--- config.mk ---
export PLATFORM = ihp-sg13g2
export DESIGN_NAME = keycode_to_ps2_scancode
export DESIGN_NICKNAME = d
export VERILOG_FILES = /design/src/rtl/keycode_to_ps2_scancode.sv
export SDC_FILE = /design/constraint.sdc
export NUM_CORES = 1
export LEC_CHECK = 0
export BUFFER_PORTS_ARGS = -buffer_cell sg13g2_buf_2
export CORE_ASPECT_RATIO = 1.75
export CORE_UTILIZATION = 50
export CTS_BUF_LIST = sg13g2_buf_4 sg13g2_buf_8
export DETAILED_ROUTE_END_ITERATION = 8
export PLACE_DENSITY = 0.67
export SYNTH_ARGS = -nofsm -noshare
export SYNTH_HDL_FRONTEND = slang
export SYNTH_SLANG_ARGS = --single-unit
--- constraint.sdc ---
create_clock -name clk -period 4.2 [get_ports clk]
set_clock_uncertainty 0.1 [all_clocks]
set_input_delay 0.84 -clock clk [delete_from_list [all_inputs] [get_ports clk]]
set_output_delay 0.84 -clock clk [all_outputs]
set_load 0.01 [all_outputs]
--- src/rtl/keycode_to_ps2_scancode.sv ---
// PS/2 Set-2 scancode encoder: one key code in, 0-8 scancode bytes out.
// Handles make/break, E0-extended keys and the fixed 8-byte Pause sequence.
//
// Ports:
//   clk         system clock
//   reset       asynchronous reset, active-high
//   keycode_i   [7] break flag, [6:0] key number
//   kcvalid_i   key code valid
//   kcready_o   encoder idle and able to take a key code
//   scancode_o  scancode byte
//   scvalid_o   scancode byte valid
//   scready_i   downstream takes scancode_o
//   unmapped_o  one-cycle pulse: accepted key has no scancode
module keycode_to_ps2_scancode (
  input  logic       clk,
  input  logic       reset,
  input  logic [7:0] keycode_i,
  input  logic       kcvalid_i,
  output logic       kcready_o,
  output logic [7:0] scancode_o,
  output logic       scvalid_o,
  input  logic       scready_i,
  output logic       unmapped_o
);

  typedef enum logic [2:0] {
    IDLE,
    LOOKUP,
    SEND_E0,
    SEND_F0,
    SEND_CODE,
    PAUSE
  } state_t;

  localparam logic [6:0] K_PAUSE = 7'd126;

  // lookup entry tags: {hit, ext}
  localparam logic [1:0] B = 2'b10;
  localparam logic [1:0] E = 2'b11;

  state_t     state_q, state_d;
  logic [6:0] key_q, key_d;
  logic       brk_q, brk_d;
  logic [7:0] code_q, code_d;
  logic [2:0] pidx_q, pidx_d;
  logic [7:0] sc_d;
  logic       scv_d;
  logic       rdy_d;
  logic       unm_d;
  logic       hs;

  // {hit, ext, code}
  logic [9:0] lk;

  always_comb begin
    lk = 10'h000;
    case (key_q)
      7'd1:   lk = {B, 8'h0E};
      7'd2:   lk = {B, 8'h16};
      7'd3:   lk = {B, 8'h1E};
      7'd4:   lk = {B, 8'h26};
      7'd5:   lk = {B, 8'h25};
      7'd6:   lk = {B, 8'h2E};
      7'd7:   lk = {B, 8'h36};
      7'd8:   lk = {B, 8'h3D};
      7'd9:   lk = {B, 8'h3E};
      7'd10:  lk = {B, 8'h46};
      7'd11:  lk = {B, 8'h45};
      7'd12:  lk = {B, 8'h4E};
      7'd13:  lk = {B, 8'h55};
      7'd15:  lk = {B, 8'h66};
      7'd16:  lk = {B, 8'h0D};
      7'd17:  lk = {B, 8'h15};
      7'd18:  lk = {B, 8'h1D};
      7'd19:  lk = {B, 8'h24};
      7'd20:  lk = {B, 8'h2D};
      7'd21:  lk = {B, 8'h2C};
      7'd22:  lk = {B, 8'h35};
      7'd23:  lk = {B, 8'h3C};
      7'd24:  lk = {B, 8'h43};
      7'd25:  lk = {B, 8'h44};
      7'd26:  lk = {B, 8'h4D};
      7'd27:  lk = {B, 8'h54};
      7'd28:  lk = {B, 8'h5B};
      7'd29:  lk = {B, 8'h5D};
      7'd30:  lk = {B, 8'h58};
      7'd31:  lk = {B, 8'h1C};
      7'd32:  lk = {B, 8'h1B};
      7'd33:  lk = {B, 8'h23};
      7'd34:  lk = {B, 8'h2B};
      7'd35:  lk = {B, 8'h34};
      7'd36:  lk = {B, 8'h33};
      7'd37:  lk = {B, 8'h3B};
      7'd38:  lk = {B, 8'h42};
      7'd39:  lk = {B, 8'h4B};
      7'd40:  lk = {B, 8'h4C};
      7'd41:  lk = {B, 8'h52};
      7'd43:  lk = {B, 8'h5A};
      7'd44:  lk = {B, 8'h12};
      7'd45:  lk = {B, 8'h61};
      7'd46:  lk = {B, 8'h1A};
      7'd47:  lk = {B, 8'h22};
      7'd48:  lk = {B, 8'h21};
      7'd49:  lk = {B, 8'h2A};
      7'd50:  lk = {B, 8'h32};
      7'd51:  lk = {B, 8'h31};
      7'd52:  lk = {B, 8'h3A};
      7'd53:  lk = {B, 8'h41};
      7'd54:  lk = {B, 8'h49};
      7'd55:  lk = {B, 8'h4A};
      7'd57:  lk = {B, 8'h59};
      7'd58:  lk = {B, 8'h14};
      7'd59:  lk = {E, 8'h1F};
      7'd60:  lk = {B, 8'h11};
      7'd61:  lk = {B, 8'h29};
      7'd62:  lk = {E, 8'h11};
      7'd63:  lk = {E, 8'h27};
      7'd64:  lk = {E, 8'h14};
      7'd65:  lk = {E, 8'h2F};
      7'd75:  lk = {E, 8'h70};
      7'd76:  lk = {E, 8'h71};
      7'd79:  lk = {E, 8'h6B};
      7'd80:  lk = {E, 8'h6C};
      7'd81:  lk = {E, 8'h69};
      7'd83:  lk = {E, 8'h75};
      7'd84:  lk = {E, 8'h72};
      7'd85:  lk = {E, 8'h7D};
      7'd86:  lk = {E, 8'h7A};
      7'd89:  lk = {E, 8'h74};
      7'd90:  lk = {B, 8'h77};
      7'd91:  lk = {B, 8'h6C};
      7'd92:  lk = {B, 8'h6B};
      7'd93:  lk = {B, 8'h69};
      7'd95:  lk = {E, 8'h4A};
      7'd96:  lk = {B, 8'h75};
      7'd97:  lk = {B, 8'h73};
      7'd98:  lk = {B, 8'h72};
      7'd99:  lk = {B, 8'h70};
      7'd100: lk = {B, 8'h7C};
      7'd101: lk = {B, 8'h7D};
      7'd102: lk = {B, 8'h74};
      7'd103: lk = {B, 8'h7A};
      7'd104: lk = {B, 8'h71};
      7'd105: lk = {B, 8'h7B};
      7'd106: lk = {B, 8'h79};
      7'd108: lk = {E, 8'h5A};
      7'd110: lk = {B, 8'h76};
      7'd112: lk = {B, 8'h05};
      7'd113: lk = {B, 8'h06};
      7'd114: lk = {B, 8'h04};
      7'd115: lk = {B, 8'h0C};
      7'd116: lk = {B, 8'h03};
      7'd117: lk = {B, 8'h0B};
      7'd118: lk = {B, 8'h83};
      7'd119: lk = {B, 8'h0A};
      7'd120: lk = {B, 8'h01};
      7'd121: lk = {B, 8'h09};
      7'd122: lk = {B, 8'h78};
      7'd123: lk = {B, 8'h07};
      7'd124: lk = {E, 8'h7C};
      7'd125: lk = {B, 8'h7E};
      default: lk = 10'h000;
    endcase
  end

  function automatic logic [7:0] pause_byte(
    input logic [2:0] i
  );
    logic [7:0] b;
    case (i)
      3'd0: b = 8'hE1;
      3'd1: b = 8'h14;
      3'd2: b = 8'h77;
      3'd3: b = 8'hE1;
      3'd4: b = 8'hF0;
      3'd5: b = 8'h14;
      3'd6: b = 8'hF0;
      3'd7: b = 8'h77;
      default: b = 8'h00;
    endcase
    return b;
  endfunction

  assign hs = scvalid_o & scready_i;

  // Output registers are computed one cycle ahead so
  // every output comes straight from a flop.
  always_comb begin
    state_d = state_q;
    key_d   = key_q;
    brk_d   = brk_q;
    code_d  = code_q;
    pidx_d  = pidx_q;
    sc_d    = scancode_o;
    scv_d   = scvalid_o;
    rdy_d   = 1'b0;
    unm_d   = 1'b0;
    unique case (state_q)
      IDLE: begin
        rdy_d = 1'b1;
        if (kcvalid_i & kcready_o) begin
          key_d   = keycode_i[6:0];
          brk_d   = keycode_i[7];
          rdy_d   = 1'b0;
          state_d = LOOKUP;
        end
      end
      LOOKUP: begin
        if (key_q == K_PAUSE) begin
          // Pause has no break sequence
          if (brk_q) begin
            rdy_d   = 1'b1;
            state_d = IDLE;
          end else begin
            pidx_d  = 3'd0;
            sc_d    = pause_byte(3'd0);
            scv_d   = 1'b1;
            state_d = PAUSE;
          end
        end else if (!lk[9]) begin
          rdy_d   = 1'b1;
          unm_d   = 1'b1;
          state_d = IDLE;
        end else begin
          code_d = lk[7:0];
          scv_d  = 1'b1;
          if (lk[8]) begin
            sc_d    = 8'hE0;
            state_d = SEND_E0;
          end else if (brk_q) begin
            sc_d    = 8'hF0;
            state_d = SEND_F0;
          end else begin
            sc_d    = lk[7:0];
            state_d = SEND_CODE;
          end
        end
      end
      SEND_E0: begin
        if (hs) begin
          if (brk_q) begin
            sc_d    = 8'hF0;
            state_d = SEND_F0;
          end else begin
            sc_d    = code_q;
            state_d = SEND_CODE;
          end
        end
      end
      SEND_F0: begin
        if (hs) begin
          sc_d    = code_q;
          state_d = SEND_CODE;
        end
      end
      SEND_CODE: begin
        if (hs) begin
          sc_d    = 8'h00;
          scv_d   = 1'b0;
          rdy_d   = 1'b1;
          state_d = IDLE;
        end
      end
      PAUSE: begin
        if (hs) begin
          if (pidx_q == 3'd7) begin
            pidx_d  = 3'd0;
            sc_d    = 8'h00;
            scv_d   = 1'b0;
            rdy_d   = 1'b1;
            state_d = IDLE;
          end else begin
            pidx_d = pidx_q + 3'd1;
            sc_d   = pause_byte(pidx_q + 3'd1);
          end
        end
      end
      default: begin
        sc_d    = 8'h00;
        scv_d   = 1'b0;
        state_d = IDLE;
      end
    endcase
  end

  always_ff @(posedge clk or posedge reset) begin
    if (reset) begin
      state_q    <= IDLE;
      key_q      <= 7'd0;
      brk_q      <= 1'b0;
      code_q     <= 8'h00;
      pidx_q     <= 3'd0;
      scancode_o <= 8'h00;
      scvalid_o  <= 1'b0;
      kcready_o  <= 1'b0;
      unmapped_o <= 1'b0;
    end else begin
      state_q    <= state_d;
      key_q      <= key_d;
      brk_q      <= brk_d;
      code_q     <= code_d;
      pidx_q     <= pidx_d;
      scancode_o <= sc_d;
      scvalid_o  <= scv_d;
      kcready_o  <= rdy_d;
      unmapped_o <= unm_d;
    end
  end

endmodule

==> summary.md <==
| Metric | Value |
|---|---|
| Status | finished, final reports clean |
| Top cells by area, synth | dfrbpq_1 26%, o21ai_1 9.3%, a221oi_1 6.3% |
| Most common library cells after synthesis | 64 x o21ai_1, 52 x nand2_1, 41 x a21oi_1 |
| Synthesized cell area | 6250 um^2 |
| Die H | 183 um |
| Crit path DAT | 2.16 ns |
| Hold_buf cts | 0 |
| Core area | 12100 um^2 |
| Largest net degree at the start of global routing | 9 |
| Max Cap Violations | 0 |
| Sequential Power Share | 0.288 |
| Filler Cell Count | 765 |
| Vias in the first global route | 3464 |
| Pwr/cell area | 398 nW/um^2 |
| Root Driver | buf_8 |
| Well tap count | 0 |
| Vias | 3892 |
| Sw Ratio | 0.455 |
| CP startpoint kind | flop |
| Yosys cell types | 34 |
| Setup Buffers After CTS | 0 |
| Final Slew Violations | 0 |
| Crit end category | flop |
| Required time worst endpoint | 4.15 ns |
| Synth area leader | dfrbpq_1 |
| Die footprint | 21900 um^2 |
| CTS Buf Count | 9 |
| Worst slew pin tran | 0.587 ns |
| Net Sw Power | 1.15 mW |
| Crit path kind | reg -> reg |
| H-tree depth | 3 |
| CTS tree | built |
| Final ANT Viol Nets | 0 |
| Yosys reg bits | 33 |
| Fmax | 0.453 GHz |
| Main synth FF type | dfrbpq_1 |
| Critical path peak fanout | 8 |
| GRT Total Usage | 0.0968 |
| DR pass1 iterations | 5 |
| Share of layout cells above drive strength 1 | 0.0819 |
| YS warnings | 1 |
| Setup TNS | 0 ns |
| Avg Cell Area, Syn | 12.9 um^2 |
| Class of the worst hold path | reg -> reg |
| WL per Instance | 28.6 um |
| RSZ-0062 raised after global routing | no |
| Max-fanout violation count | 0 |
| Post-Syn Instances | 486 |
| Worst-skew pair later-pin latency | 0.17 ns |
| Post-DP HPWL | 12.2 mm |
| IO Pins | 23 |
| Leak | 375 nW |
| Final Hold Vio Count | 0 |
| Final GP Congestion | 0.591 |
| Ant diodes | 0 |
| DR iter-0 viols | 443 |
| # port buffers | 22 |
| Cell Int Power | 1.38 mW |
| GRT overflow | 0 |
| DIE WIDTH | 120 um |
| First-pass GRT wire length | 23.6 mm |
| Antenna violations before repair | 0 |
| Clock tree buffer depth | 2 |
| Reg clk slew, reported paths | 0.03 ns |
| Post-synthesis sequential area ratio | 0.259 |
| Max VDD drop | 2.62 mV |
| CTS resizes | 0 |
| Clk pwr share | 0.101 |
| Final #Nets | 532 |
| Fin crit share | 0.526 |
| # DRC | 0 |
| Final number of setup-violating endpoints | 0 |
| Area grow syn2layout | 1.54% |
| Starting Density | 0.518 |
| Count leader, synth | o21ai_1 |
| Tmin final | 2.21 ns |
| Finished Core Util | 0.526 |
| Logic pwr share | 0.610 |
| Clock Sinks | 33 |
| Area share of the largest cell type after synthesis | 0.259 |
| Vias per inst | 7.41 |
| Slew headroom | 0.766 |
| Routed wire length | 15.0 mm |
| Syn nets | 498 |
| Core Rows | 38 |
==> cells by family (layout without fill, tap and decap cells) <==
group | Yosys count | after routing | share of synthesized area
muxes | 18 | 18 | 0.0523
xor gates and xnor gates | 5 | 5 | 0.0116
buffers and inverters | 73 | 112 | 0.138
DFF | 33 | 33 | 0.259
and+or+nand+nor | 193 | 193 | 0.267
AOI/OAI and AO/OA | 164 | 164 | 0.272
==> metrics by stage <==
stage	hold slack, ns	setup WS, ns	instance area (um^2)	power (mW)	std cells
finish	0.189	1.99	6350	2.53	525
global placement	0.174	2.04	6100	2.23	509
global route	0.200	1.80	6350	2.71	525
CTS	0.187	2.02	6350	2.50	525
floorplan	0.163	2.35	6250	2.01	486
detailed placement	0.178	2.01	6100	2.24	509
==> metal layers <==
metal / up-vias / track usage / routed length (um)
Metal1: 1807 / - / -
Metal2: 1794 / 0.284 / 7770
Metal3: 289 / 0.103 / 4880
Metal4: 2 / 0.0227 / 2360
Metal5: - / 0 / 13
==> final timing paths <==
check                           endpoint       from  slack (ns)  depth (start not counted)
setup reg to reg           scancode_o[0]   key_q[3]        1.99                          9
hold / removal                 code_q[5]  code_q[5]        0.19                          2
max in group asynchronous  scancode_o[5]      reset        2.60                          4
setup / recovery           scancode_o[0]   key_q[3]        1.99                          9
min in group asynchronous      scvalid_o      reset        0.85                          2
hold reg to reg                code_q[5]  code_q[5]        0.19                          2
==> cell usage in the layout, fill, tap and decap left out, drive strengths merged <==
cell type	n
inv	26
a21oi	41
a21o	6
or3	1
and3	1
buf	86
nand4	4
o21ai	64
a22oi	26
dfrbpq	33
xnor2	2
nand3b	7
a221oi	27
and4	1
nor2b	21
mux2	18
nor2	37
nand2b	19
or2	8
nor3	10
nand3	12
nand2	54
and2	16
xor2	3
nor4	2
==> critical path, stage by stage (launching register included) <==
cell      delay, ns
dfrbpq_1       0.25
buf_1          0.16
nor2b_1        0.31
o21ai_1        0.12
a221oi_1       0.10
a22oi_1        0.21
o21ai_1        0.33
buf_1          0.23
mux2_1         0.19
a21o_1         0.10
==> flip-flops by register name, summed over array words and instances (netlist names) <==
name        flops
pidx_q          3
scancode_o      8
code_q          8
unmapped_o      1
kcready_o       1
state_q         3
brk_q           1
key_q           7
scvalid_o       1
==> area by class of cell <==
type | instances | area [um^2] | area share
Multi-Input combinational cell | 380 | 3770 | 0.594
Sequential cell | 33 | 1620 | 0.255
Timing Repair Buffer | 77 | 599 | 0.0943
Clock buffer | 9 | 212 | 0.0334
Inverter | 19 | 109 | 0.0172
Clock inverter | 7 | 38.1 | 0.00600
==> power groups by stage <==
stage	logic (mW)	clock network, mW	registers, mW
6_report	1.54	0.256	0.728
2_1_floorplan	1.33	0	0.687
3_3_place_gp	1.50	0	0.729
3_5_place_dp	1.51	0	0.734
5_1_grt	1.69	0.276	0.746
4_1_cts	1.51	0.261	0.730
Power figures use the tool's default switching activity.
